File: config.mk
export PLATFORM = asap7
export DESIGN_NAME = pll_reset_seq
export DESIGN_NICKNAME = d
export VERILOG_FILES = /design/src/rtl/pll_reset_seq_pkg.sv /design/src/rtl/sync_2ff.sv /design/src/rtl/pll_reset_seq.sv
export SDC_FILE = /design/constraint.sdc
export NUM_CORES = 1
export LEC_CHECK = 0
export ABC_AREA = 1
export BUFFER_PORTS_ARGS = -buffer_cell BUFx2_ASAP7_75t_R
export CAP_MARGIN = 5
export CORE_ASPECT_RATIO = 1.2
export CORE_MARGIN = 2
export CORE_UTILIZATION = 40
export CORNER = TC
export CTS_BUF_LIST = BUFx8_ASAP7_75t_R BUFx16f_ASAP7_75t_R
export DETAILED_ROUTE_END_ITERATION = 6
export MAX_ROUTING_LAYER = M5
export PLACE_DENSITY = 0.56
export SLEW_MARGIN = 20
export SYNTH_ARGS = -nofsm -noshare
export SYNTH_HDL_FRONTEND = slang
export SYNTH_SLANG_ARGS = --single-unit
File: constraint.sdc
# times in ps, capacitances in fF
create_clock -name clk25 -period 415 [get_ports clk25]
set_input_delay 83 -clock clk25 [delete_from_list [all_inputs] [get_ports clk25]]
set_output_delay 83 -clock clk25 [all_outputs]
set_load 5 [all_outputs]
File: src/rtl/pll_reset_seq_pkg.sv
// Shared types and constants for the PLL reset sequencer.
// The state type and the retry-counter width are visible to any PLL-domain logic that imports this package.
package pll_reset_seq_pkg;

  localparam int RETRIES_W = 4;

  typedef enum logic [2:0] {
    RESET_PLL = 3'd0,
    WAIT_LOCK = 3'd1,
    SETTLE    = 3'd2,
    RUN       = 3'd3,
    FAULT     = 3'd4
  } state_t;

  function automatic int max3(input int a, input int b, input int c);
    int m;
    m = (a > b) ? a : b;
    return (m > c) ? m : c;
  endfunction

  // One spare bit keeps the terminal count comfortably representable.
  function automatic int cnt_width(input int a, input int b, input int c);
    return $clog2(max3(a, b, c)) + 1;
  endfunction

endpackage

File: src/rtl/sync_2ff.sv
// Two-flop synchronizer for a single asynchronous status bit.
// Both flops clear to 0 on reset, so a clear or reset reads as "not asserted".
module sync_2ff
  import pll_reset_seq_pkg::*;
(
  input  logic clk_i,
  input  logic rst_i,
  input  logic d_i,
  output logic q_o
);

  logic meta_q;
  logic sync_q;

  // NOTE: non-blocking assignments are what make this a two-stage shift; blocking would collapse it to one flop.
  always_ff @(posedge clk_i or posedge rst_i) begin
    if (rst_i) begin
      meta_q <= 1'b0;
      sync_q <= 1'b0;
    end else begin
      meta_q <= d_i;
      sync_q <= meta_q;
    end
  end

  assign q_o = sync_q;

endmodule

File: src/rtl/pll_reset_seq.sv
// Holds the ECP5 PLL in reset, waits for a stable lock, then releases the downstream system reset.
// Lock loss re-sequences, lock timeouts retry, and too many failed attempts latch FAULT until rst.
module pll_reset_seq
  import pll_reset_seq_pkg::*;
#(
  parameter int RST_CYCLES         = 16,
  parameter int LOCK_STABLE_CYCLES = 1024,
  parameter int LOCK_TIMEOUT       = 65536,
  parameter int MAX_RETRIES        = 3
) (
  input  logic                 clk25,
  input  logic                 rst,
  input  logic                 pll_lock,
  output logic                 pll_rst,
  output logic                 sys_rst,
  output logic                 ready,
  output logic                 fault,
  output logic                 lock_lost,
  output logic [RETRIES_W-1:0] retries
);

  localparam int CNT_W = cnt_width(RST_CYCLES, LOCK_STABLE_CYCLES, LOCK_TIMEOUT);

  localparam logic [CNT_W-1:0]     RST_LAST     = CNT_W'(RST_CYCLES - 1);
  localparam logic [CNT_W-1:0]     STABLE_LAST  = CNT_W'(LOCK_STABLE_CYCLES - 1);
  localparam logic [CNT_W-1:0]     TIMEOUT_LAST = CNT_W'(LOCK_TIMEOUT - 1);
  localparam logic [RETRIES_W-1:0] RETRY_LIMIT  = RETRIES_W'(MAX_RETRIES);

  logic lock_s;

  state_t               state_q, state_d;
  logic [CNT_W-1:0]     cnt_q, cnt_d;
  logic [RETRIES_W-1:0] retries_q, retries_d, retries_inc;
  logic                 pll_rst_q, sys_rst_q, ready_q, fault_q, lock_lost_q;
  logic                 pll_rst_d, sys_rst_d, ready_d, fault_d, lock_lost_d;

  sync_2ff u_lock_sync (
    .clk_i (clk25),
    .rst_i (rst),
    .d_i   (pll_lock),
    .q_o   (lock_s)
  );

  assign retries_inc = (retries_q == RETRY_LIMIT) ? retries_q : retries_q + 1'b1;

  // NOTE: every signal gets a default before the case so no path leaves it unassigned (no latch).
  always_comb begin
    state_d     = state_q;
    retries_d   = retries_q;
    lock_lost_d = 1'b0;

    unique case (state_q)
      RESET_PLL: begin
        if (cnt_q == RST_LAST) state_d = WAIT_LOCK;
      end
      WAIT_LOCK: begin
        // A lock arriving on the timeout cycle takes priority over the retry.
        if (lock_s) begin
          state_d = SETTLE;
        end else if (cnt_q == TIMEOUT_LAST) begin
          retries_d = retries_inc;
          state_d   = (retries_inc == RETRY_LIMIT) ? FAULT : RESET_PLL;
        end
      end
      SETTLE: begin
        if (!lock_s) begin
          state_d = WAIT_LOCK;
        end else if (cnt_q == STABLE_LAST) begin
          state_d   = RUN;
          retries_d = '0;
        end
      end
      RUN: begin
        if (!lock_s) begin
          state_d     = RESET_PLL;
          lock_lost_d = 1'b1;
        end
      end
      FAULT: begin
        state_d = FAULT;
      end
      default: begin
        state_d = RESET_PLL;
      end
    endcase

    cnt_d = (state_d != state_q) ? '0 : cnt_q + 1'b1;
  end

  // Outputs decode the next state so they change on the same edge as the state itself.
  always_comb begin
    pll_rst_d = (state_d == RESET_PLL) || (state_d == FAULT);
    sys_rst_d = (state_d != RUN);
    ready_d   = (state_d == RUN);
    fault_d   = (state_d == FAULT);
  end

  always_ff @(posedge clk25 or posedge rst) begin
    if (rst) begin
      state_q     <= RESET_PLL;
      cnt_q       <= '0;
      retries_q   <= '0;
      pll_rst_q   <= 1'b1;
      sys_rst_q   <= 1'b1;
      ready_q     <= 1'b0;
      fault_q     <= 1'b0;
      lock_lost_q <= 1'b0;
    end else begin
      state_q     <= state_d;
      cnt_q       <= cnt_d;
      retries_q   <= retries_d;
      pll_rst_q   <= pll_rst_d;
      sys_rst_q   <= sys_rst_d;
      ready_q     <= ready_d;
      fault_q     <= fault_d;
      lock_lost_q <= lock_lost_d;
    end
  end

  assign pll_rst   = pll_rst_q;
  assign sys_rst   = sys_rst_q;
  assign ready     = ready_q;
  assign fault     = fault_q;
  assign lock_lost = lock_lost_q;
  assign retries   = retries_q;

endmodule

# After elaboration in Yosys (flattened, before gate mapping)

Index checks and enable logic that the tools add are counted.

Flip-flop bits (word level): 31
Output and inout port bits: 9
Word-level logic and storage cells: 51

Add/sub/neg operators: 2
Equality and inequality tests: 17
Muxes and demuxes: 17
Reduce and logical (&&, ||, !) cells: 5

Operators by type and width:

| operator              | number |
|---|---|
| $mux 3                | 7 |
| $mux 4                | 5 |
| $add 17x1->17 const B | 1 |
| $eq 17x10->1 const B  | 1 |
| $eq 17x16->1 const B  | 1 |
| $eq 17x4->1 const B   | 1 |
| $mux 17               | 1 |
| $pmux 3 s5            | 1 |
| $eq 3x2->1 const B    | 3 |
| $eq 4x2->1 const B    | 2 |
| $pmux 4 s2            | 1 |
| $eq 3x3->1 const B    | 2 |
| $logic_not 3->1       | 2 |
| $ne 2x2->1 const B    | 3 |
| $reduce_and 5->1      | 1 |
| $add 4x1->4 const B   | 1 |
| $eq 3x1->1 const B    | 1 |
| $ne 3x2->1 const B    | 1 |
| $ne 3x3->1            | 1 |
| $mux 1                | 2 |
| $ne 2x1->1 const B    | 1 |
| $reduce_bool 2->1     | 1 |
| $logic_or 1x1->1      | 1 |

# Longest topological paths before layout

Gate-level depths: netlist (run 1).

Word-level depth: 9
Mapped depth: 10
Depth with buffers taken out: 10

# By module

From an unflattened synthesis (run 1), not the netlist that was laid out.

Cell total of the unflattened synthesis: 169
Area, all modules: 27.673 µm²

By module, submodules not included:

| module        | times used | cells an instance | area each (µm²) | sequential area each (µm²) |
|---|---|---|---|---|
| pll_reset_seq | 1          | 163               | 26.652          | 10.614 |
| sync_2ff      | 1          | 6                 | 1.021           | 0.758 |

# Worst setup path before layout (run 1)

Ideal clock, no wire load.

Path kind: register to register
Start point: register cnt_q[0]
End point: register cnt_q[10]
Library setup time: 23.9 ps
Data arrival time: 294.8 ps
Data required time: 391.1 ps
Slack: 96.3 ps
Stages on the path, launching flop included: 10
Path buffers: 1
Clock period less this slack: 318.7 ps
Cells stage by stage: DFFASRHQNx1 > NOR2x2 > NAND2x2 > NOR2x2 > NAND2x2 > NOR2x2 > NOR2x2 > NOR3x2 > BUFx6f > NOR3x2

Longest elaborated chain between the ends: 6
Elaborated cells on any way between the ends: 12
Classes of those cells: add/sub (1); eq/ne (4); mux (7)

Ends and longest elaborated chain:

| item                                                | line                                     | source |
|---|---|---|
| start, declared                                     | pll_reset_seq.sv:32                      | `logic [CNT_W-1:0] cnt_q, cnt_d;` |
| start signal, assigned                              | pll_reset_seq.sv:110                     | `cnt_q <= cnt_d;` |
| $eq 17x10->1 / $eq 17x16->1 (equally long branches) | pll_reset_seq.sv:68, pll_reset_seq.sv:60 |  |
| $mux 3, on equally long branches                    | pll_reset_seq.sv:68, pll_reset_seq.sv:60 |  |
| $mux 3, on equally long branches                    | pll_reset_seq.sv:66, pll_reset_seq.sv:58 |  |
| $pmux 3 s5                                          | pll_reset_seq.sv:52                      | `unique case (state_q)` |
| $ne 3x3->1                                          | pll_reset_seq.sv:87                      | `cnt_d = (state_d != state_q) ? '0 : cnt_q + 1'b1;` |
| $mux 17 *                                           | pll_reset_seq.sv:87                      |  |
| net cnt_d[10]                                       | pll_reset_seq.sv:32                      |  |

The timed path passes the listed nets; every way through them passes the cells marked *.
A chain may end at the register's enable or synchronous reset.

# Worst setup path after layout (run 1)

Start point: register cnt_q[0]
End point: register cnt_q[16]

The elaborated chain is that of the path after synthesis.

==> flow_summary.json, run 1 <==
{
  "run_status": "finished, final reports clean",
  "rsz0062_at_grt": "false",
  "routed_wl_um": 425,
  "std_cell_rows": 34,
  "pre_cts_ws_ps": 69.57,
  "io_pins": 12,
  "power_density_nw_per_um2": 7527,
  "crit_fanout": 8,
  "min_to": "u_lock_sync.meta_q",
  "synthTopCellsByArea": "DFFASRHQNx1, NOR3x2, NAND2x1, NOR2x1, NOR3x1",
  "fp.dieH_um": 13.42,
  "dieArea_sq_um": 158.9,
  "avgRoutedWirePerCell_um": 1.417,
  "setup_ws_ps": 75.67,
  "cts_tree": "done",
  "ant_nets": 0,
  "relSlewSlack_pct": 47.74,
  "drt_iter0_drc": 51,
  "postCtsSetupBuffers": 0,
  "placedCellCount": 292,
  "firstDrtPassIters": 3,
  "ys_warn_count": 1,
  "ys_seq_elements": 30,
  "critPathCaptureType": "flop",
  "crit_type": "flop to flop",
  "grtUsageTotal_pct": 4.712,
  "vias": 1573,
  "fin_crit_ps": 339.3,
  "r2r_setup_slack_ps": 76,
  "cts.sinks": 30,
  "fin_nets": 234,
  "insertion_delay_ps": 47,
  "clk_path_buf_depth": 2,
  "syn_avg_cell_area_sq_um": 0.1598,
  "synthesis.area_sq_um": 29.55,
  "finalCritPeriodShare_pct": 81.77,
  "worstHoldStart": "pll_lock",
  "seq_area_frac_synth_pct": 38.48,
  "r2r-end": "cnt_q[16]",
  "setup_viol": 0,
  "grt_start_max_net_pins": 20,
  "whs_path_depth": 1,
  "yosysTopAreaCell": "DFFASRHQNx1",
  "cts_made_buffers": 5,
  "fmax_ghz": 2.947,
  "io_buffer_count": 11,
  "finalPower_mw": 0.2599,
  "cp.required_ps": 442,
  "worst-r2r-cell-count": 9,
  "place_hpwl_um": 328,
  "antenna_cells": 0,
  "yosysUniqueCellTypes": 26,
  "gp_congestion": 0.5855,
  "hold_class": "primary input to flop",
  "worstMarginPinSlew_ps": 167.2,
  "htreeDepth": 2,
  "drc": 0,
  "fin_tns_setup_ps": 0,
  "overflow": 0,
  "yosys.area.top_type_share_pct": 38.48,
  "routed_via_density": 5.243,
  "startpoint_type": "flop",
  "leakagePower_nw": 22.15,
  "final_cell_mix": "DFFASRHQNx1, TIEHIx1, INVx1",
  "hold_buffers": 0,
  "grt_pass1_vias": 1493,
  "ctsResizeCount": 0,
  "reg2reg_from": "cnt_q[0]",
  "slew_viol_final": 0,
  "finalHoldViolCount": 0,
  "die_w_um": 11.85,
  "drive_gt1_share_pct": 32.76,
  "grt_pass1_wl_um": 721,
  "cap_violations": 0,
  "synth_cells": 185,
  "cp_data_arrival_time_ps": 367,
  "start_util_pct": 41.40,
  "clkTransAtPathRegs_ps": 15,
  "stdcell_count": 300,
  "ir_drop_mv": 1.514,
  "finalInstanceArea_sq_um": 34.53,
  "post_dp_cell_area_sq_um": 33.33,
  "cts_root_buf": "BUFx8",
  "fp.coreArea_sq_um": 71.38,
  "syn_to_final_growth_pct": 16.82,
  "fin_worst_skew_ps": 2.383
}
## power by group
| part | internal, mW | leakage (nW) | switching, mW | total, mW |
|---|---|---|---|---|
| combinational | 0.0341 | 16.0 | 0.0631 | 0.0971 |
| sequential | 0.0683 | 4.56 | 0.0105 | 0.0788 |
| clock | 0.0507 | 1.59 | 0.0332 | 0.0839 |
| total | 0.153 | 22.2 | 0.107 | 0.260 |
## area by class of cell
cell class / count / area, sq um
Clock buffer: 6 / 1.050
Clock inverter: 2 / 0.1458
Fill cell: 373 / 36.86
Inverter: 25 / 1.123
Multi-Input combinational cell: 123 / 16.24
Sequential cell: 30 / 11.37
Tap cell: 68 / 1.983
Tie cell: 30 / 1.312
Timing Repair Buffer: 16 / 1.298
## sequential cells by signal, summed over array words and instances, names as in the netlist
| signal | flops |
|---|---|
| pll_rst | 1 |
| u_lock_sync.q_o | 1 |
| state_q | 2 |
| ready | 1 |
| u_lock_sync.meta_q | 1 |
| lock_lost | 1 |
| retries | 4 |
| cnt_q | 17 |
| fault | 1 |
| sys_rst | 1 |
## synth_stat cells, drive strengths merged
| cell type | instances |
|---|---|
| BUF | 6 |
| OA211 | 2 |
| NAND3 | 8 |
| TIEHI | 1 |
| OR4 | 2 |
| NOR3 | 20 |
| OAI21 | 3 |
| AO21 | 4 |
| INV | 25 |
| DFFASRHQN | 30 |
| OR3 | 3 |
| NOR2 | 21 |
| AND2 | 7 |
| AND3 | 4 |
| XOR2 | 7 |
| AOI21 | 3 |
| NAND2 | 26 |
| XNOR2 | 8 |
| OA21 | 4 |
| AO32 | 1 |
## metrics by stage
stage	util, %	hold WS, ps
3_3_place_gp	46.69	46.69
3_5_place_dp	46.69	46.92
4_1_cts	48.37	36.04
5_1_grt	48.37	33.97
6_report	48.37	36.67
2_1_floorplan	-	46.63
## kinds of logic after synthesis
| logic type | Yosys count | share of synthesized area, % |
|---|---|---|
| xor gates and xnor gates | 15 | 8.140 |
| other | 1 | 0.1480 |
| DFF | 30 | 38.48 |
| AOI/OAI and AO/OA | 17 | 6.117 |
| and+or+nand+nor | 91 | 40.70 |
| buffers and inverters | 31 | 6.413 |
## critical path, stage by stage, from the launching register on
cell,delay [ps]
DFFASRHQNx1,75
NOR2x2,24
NAND2x2,32
NOR2x2,26
NAND2x2,24
NOR2x2,18
NOR2x2,18
NOR3x2,30
BUFx3,51
NOR3x1,19
## worst max path at each step
stage                     slack, ps     start        end
after floorplan                  96  cnt_q[0]  cnt_q[10]
after global placement           74  cnt_q[0]  cnt_q[16]
after detailed placement         70  cnt_q[0]  cnt_q[16]
after CTS                        74  cnt_q[0]  cnt_q[16]
after global routing             59  cnt_q[0]  cnt_q[16]
final                            76  cnt_q[0]  cnt_q[16]
## metal layers
layer | routed length [um] | part of all wire, % | up-vias | global-route usage, %
M5 | 13 | 3.1 | 0 | 1.462
M4 | 22 | 5.2 | 12 | 1.330
M3 | 222 | 52 | 43 | 7.011
M2 | 167 | 39 | 885 | 7.865
M1 | - | - | 633 | -
M6 | 0 | 0 | 0 | -
M7 | 0 | 0 | - | -
Power figures use the tool's default switching activity.
==> run 2: changes to the inputs <==
--- a/config.mk
+++ b/config.mk
@@ -15,7 +15,7 @@
 export CTS_BUF_LIST = BUFx8_ASAP7_75t_R BUFx16f_ASAP7_75t_R
 export DETAILED_ROUTE_END_ITERATION = 6
 export MAX_ROUTING_LAYER = M5
-export PLACE_DENSITY = 0.56
+export PLACE_DENSITY = 0.58
 export SLEW_MARGIN = 20
 export SYNTH_ARGS = -nofsm -noshare
 export SYNTH_HDL_FRONTEND = slang
==> constraint.sdc (replaced) <==
# times in ps, capacitances in fF
create_clock -name clk25 -period 310 [get_ports clk25]
set_input_delay 62 -clock clk25 [delete_from_list [all_inputs] [get_ports clk25]]
set_output_delay 62 -clock clk25 [all_outputs]
set_load 5 [all_outputs]
==> run 2 against run 1 <==
Effect of this change:
- clock-buffer cell count shrank 1
- wire length up 1.2%
- core utilization increased by 1.8 points
- via count grew 4.1%
- largest power group unchanged
==> flow_summary.json, run 2 (synthesized netlist as in run 1, its figures left out) <==
{
  "run_status": "finished, final reports clean",
  "gp_congestion": 0.6084,
  "cap_violations": 0,
  "hold_class": "primary input to flop",
  "slew_viol_final": 0,
  "cts_made_buffers": 5,
  "io_pins": 12,
  "htreeDepth": 2,
  "finalHoldViolCount": 0,
  "setup_viol": 0,
  "final_cell_mix": "DFFASRHQNx1, TIEHIx1, INVx1",
  "std_cell_rows": 34,
  "relSlewSlack_pct": 70.68,
  "r2r-end": "cnt_q[5]",
  "syn_to_final_growth_pct": 21.21,
  "critPathCaptureType": "flop",
  "leakagePower_nw": 24.82,
  "largest_register_ffs": 17,
  "cp.required_ps": 338,
  "whs_ps": 15.72,
  "grt_pass1_vias": 1603,
  "min_to": "u_lock_sync.meta_q",
  "finalPower_mw": 0.3449,
  "grtUsageTotal_pct": 4.803,
  "die_w_um": 11.85,
  "crit_fanout": 10,
  "clkTransAtPathRegs_ps": 14,
  "routed_via_density": 5.213,
  "fp.dieH_um": 13.42,
  "reg2reg_from": "fault",
  "pre_cts_ws_ps": 10.13,
  "dr_wl_m4_um": 28,
  "worstMarginPinSlew_ps": 93.84,
  "fin_worst_skew_ps": 2.289,
  "ctsResizeCount": 0,
  "startpoint_type": "flop",
  "routed_wl_um": 430,
  "antenna_cells": 0,
  "cts_root_buf": "BUFx8",
  "cp_data_arrival_time_ps": 323,
  "top_register": "cnt_q",
  "dieArea_sq_um": 158.9,
  "start_util_pct": 41.40,
  "fin_crit_ps": 295.2,
  "clk_path_buf_depth": 2,
  "wl_m3_um": 232,
  "cts_tree": "done",
  "setup_ws_ps": 14.80,
  "fp.coreArea_sq_um": 71.38,
  "crit_type": "flop to flop",
  "stdcell_count": 314,
  "wl_m2_um": 155,
  "cts.sinks": 30,
  "fin_tns_setup_ps": 0,
  "rsz0062_at_grt": "false",
  "grt_start_max_net_pins": 31,
  "drt_iter0_drc": 42,
  "fin_nets": 248,
  "drive_gt1_share_pct": 36.99,
  "power_density_nw_per_um2": 9627,
  "insertion_delay_ps": 47,
  "worst-r2r-cell-count": 10,
  "drc": 0,
  "overflow": 0,
  "vias": 1637,
  "place_hpwl_um": 344.3,
  "ant_nets": 0,
  "io_buffer_count": 11,
  "worstHoldStart": "pll_lock",
  "avgRoutedWirePerCell_um": 1.369,
  "ir_drop_mv": 2.112,
  "r2r_setup_slack_ps": 15,
  "grt_pass1_wl_um": 744,
  "finalCritPeriodShare_pct": 95.23,
  "whs_path_depth": 1,
  "firstDrtPassIters": 3,
  "fmax_ghz": 3.388,
  "placedCellCount": 305
}
-- run 2: changes by cell type in the layout (fill, tap and decap cells not counted), sizes merged --
| cell | previous run | this run |
|---|---|---|
| BUF | 22 | 35 |
| INV | 27 | 28 |
-- run 2: per-stage QoR --
step	utilization, %	area, sq um
CTS	50.06	35.74
global placement	48.57	34.67
detailed placement	48.57	34.67
floorplan	-	30.97
finish	50.18	35.82
global route	50.18	35.82
-- run 2: cell type report --
cell class | count | area, sq um
fill | 396 | 35.56
multi-input combinational | 123 | 16.24
sequential | 30 | 11.37
timing repair buffer | 30 | 2.697
tap | 68 | 1.983
tie | 30 | 1.312
inverter | 25 | 1.152
clock buffer | 5 | 0.8748
clock inverter | 3 | 0.1895
-- run 2: layer usage --
| metal | up-vias | global-route usage, % | share of wire, % |
|---|---|---|---|
| M7 | - | - | 0 |
| M6 | 0 | - | 0 |
| M5 | 0 | 1.462 | 3.3 |
| M4 | 13 | 1.151 | 6.5 |
| M3 | 49 | 7.771 | 54 |
| M2 | 914 | 7.471 | 36 |
| M1 | 661 | - | - |
-- run 2: worst max path at each step --
stage	end	start	depth (start not counted)	slack (ps)
finish	cnt_q[5]	fault	10	15
global route	cnt_q[4]	cnt_q[1]	10	1
CTS	cnt_q[4]	cnt_q[1]	10	12
floorplan	cnt_q[9]	cnt_q[0]	10	0.4
global placement	cnt_q[4]	cnt_q[1]	9	12
detailed placement	cnt_q[0]	cnt_q[1]	9	10
-- run 2: worst max-delay path: stages, from the launching register on --
cell and delay (ps):
DFFASRHQNx1 77, INVx3 21, NOR2x1 23, AOI21x1 19, NOR2x1 17, AOI21x1 19
NAND2x2 18, OAI21x1 20, NAND2x2 14, BUFx6f 28, NOR3x1 15
-- run 2: timing repair --
item	CTS	global route
setup buffers	0	1
hold buffers	0	0
endpoints found under the setup margin	0	9
endpoints found under the hold margin	0	0
-- run 2: power breakdown --
part / leakage, nW / internal [mW] / switching [mW]
clock network: 1.37 / 0.0576 / 0.0431
registers: 4.56 / 0.0915 / 0.0119
logic: 18.9 / 0.0523 / 0.0884
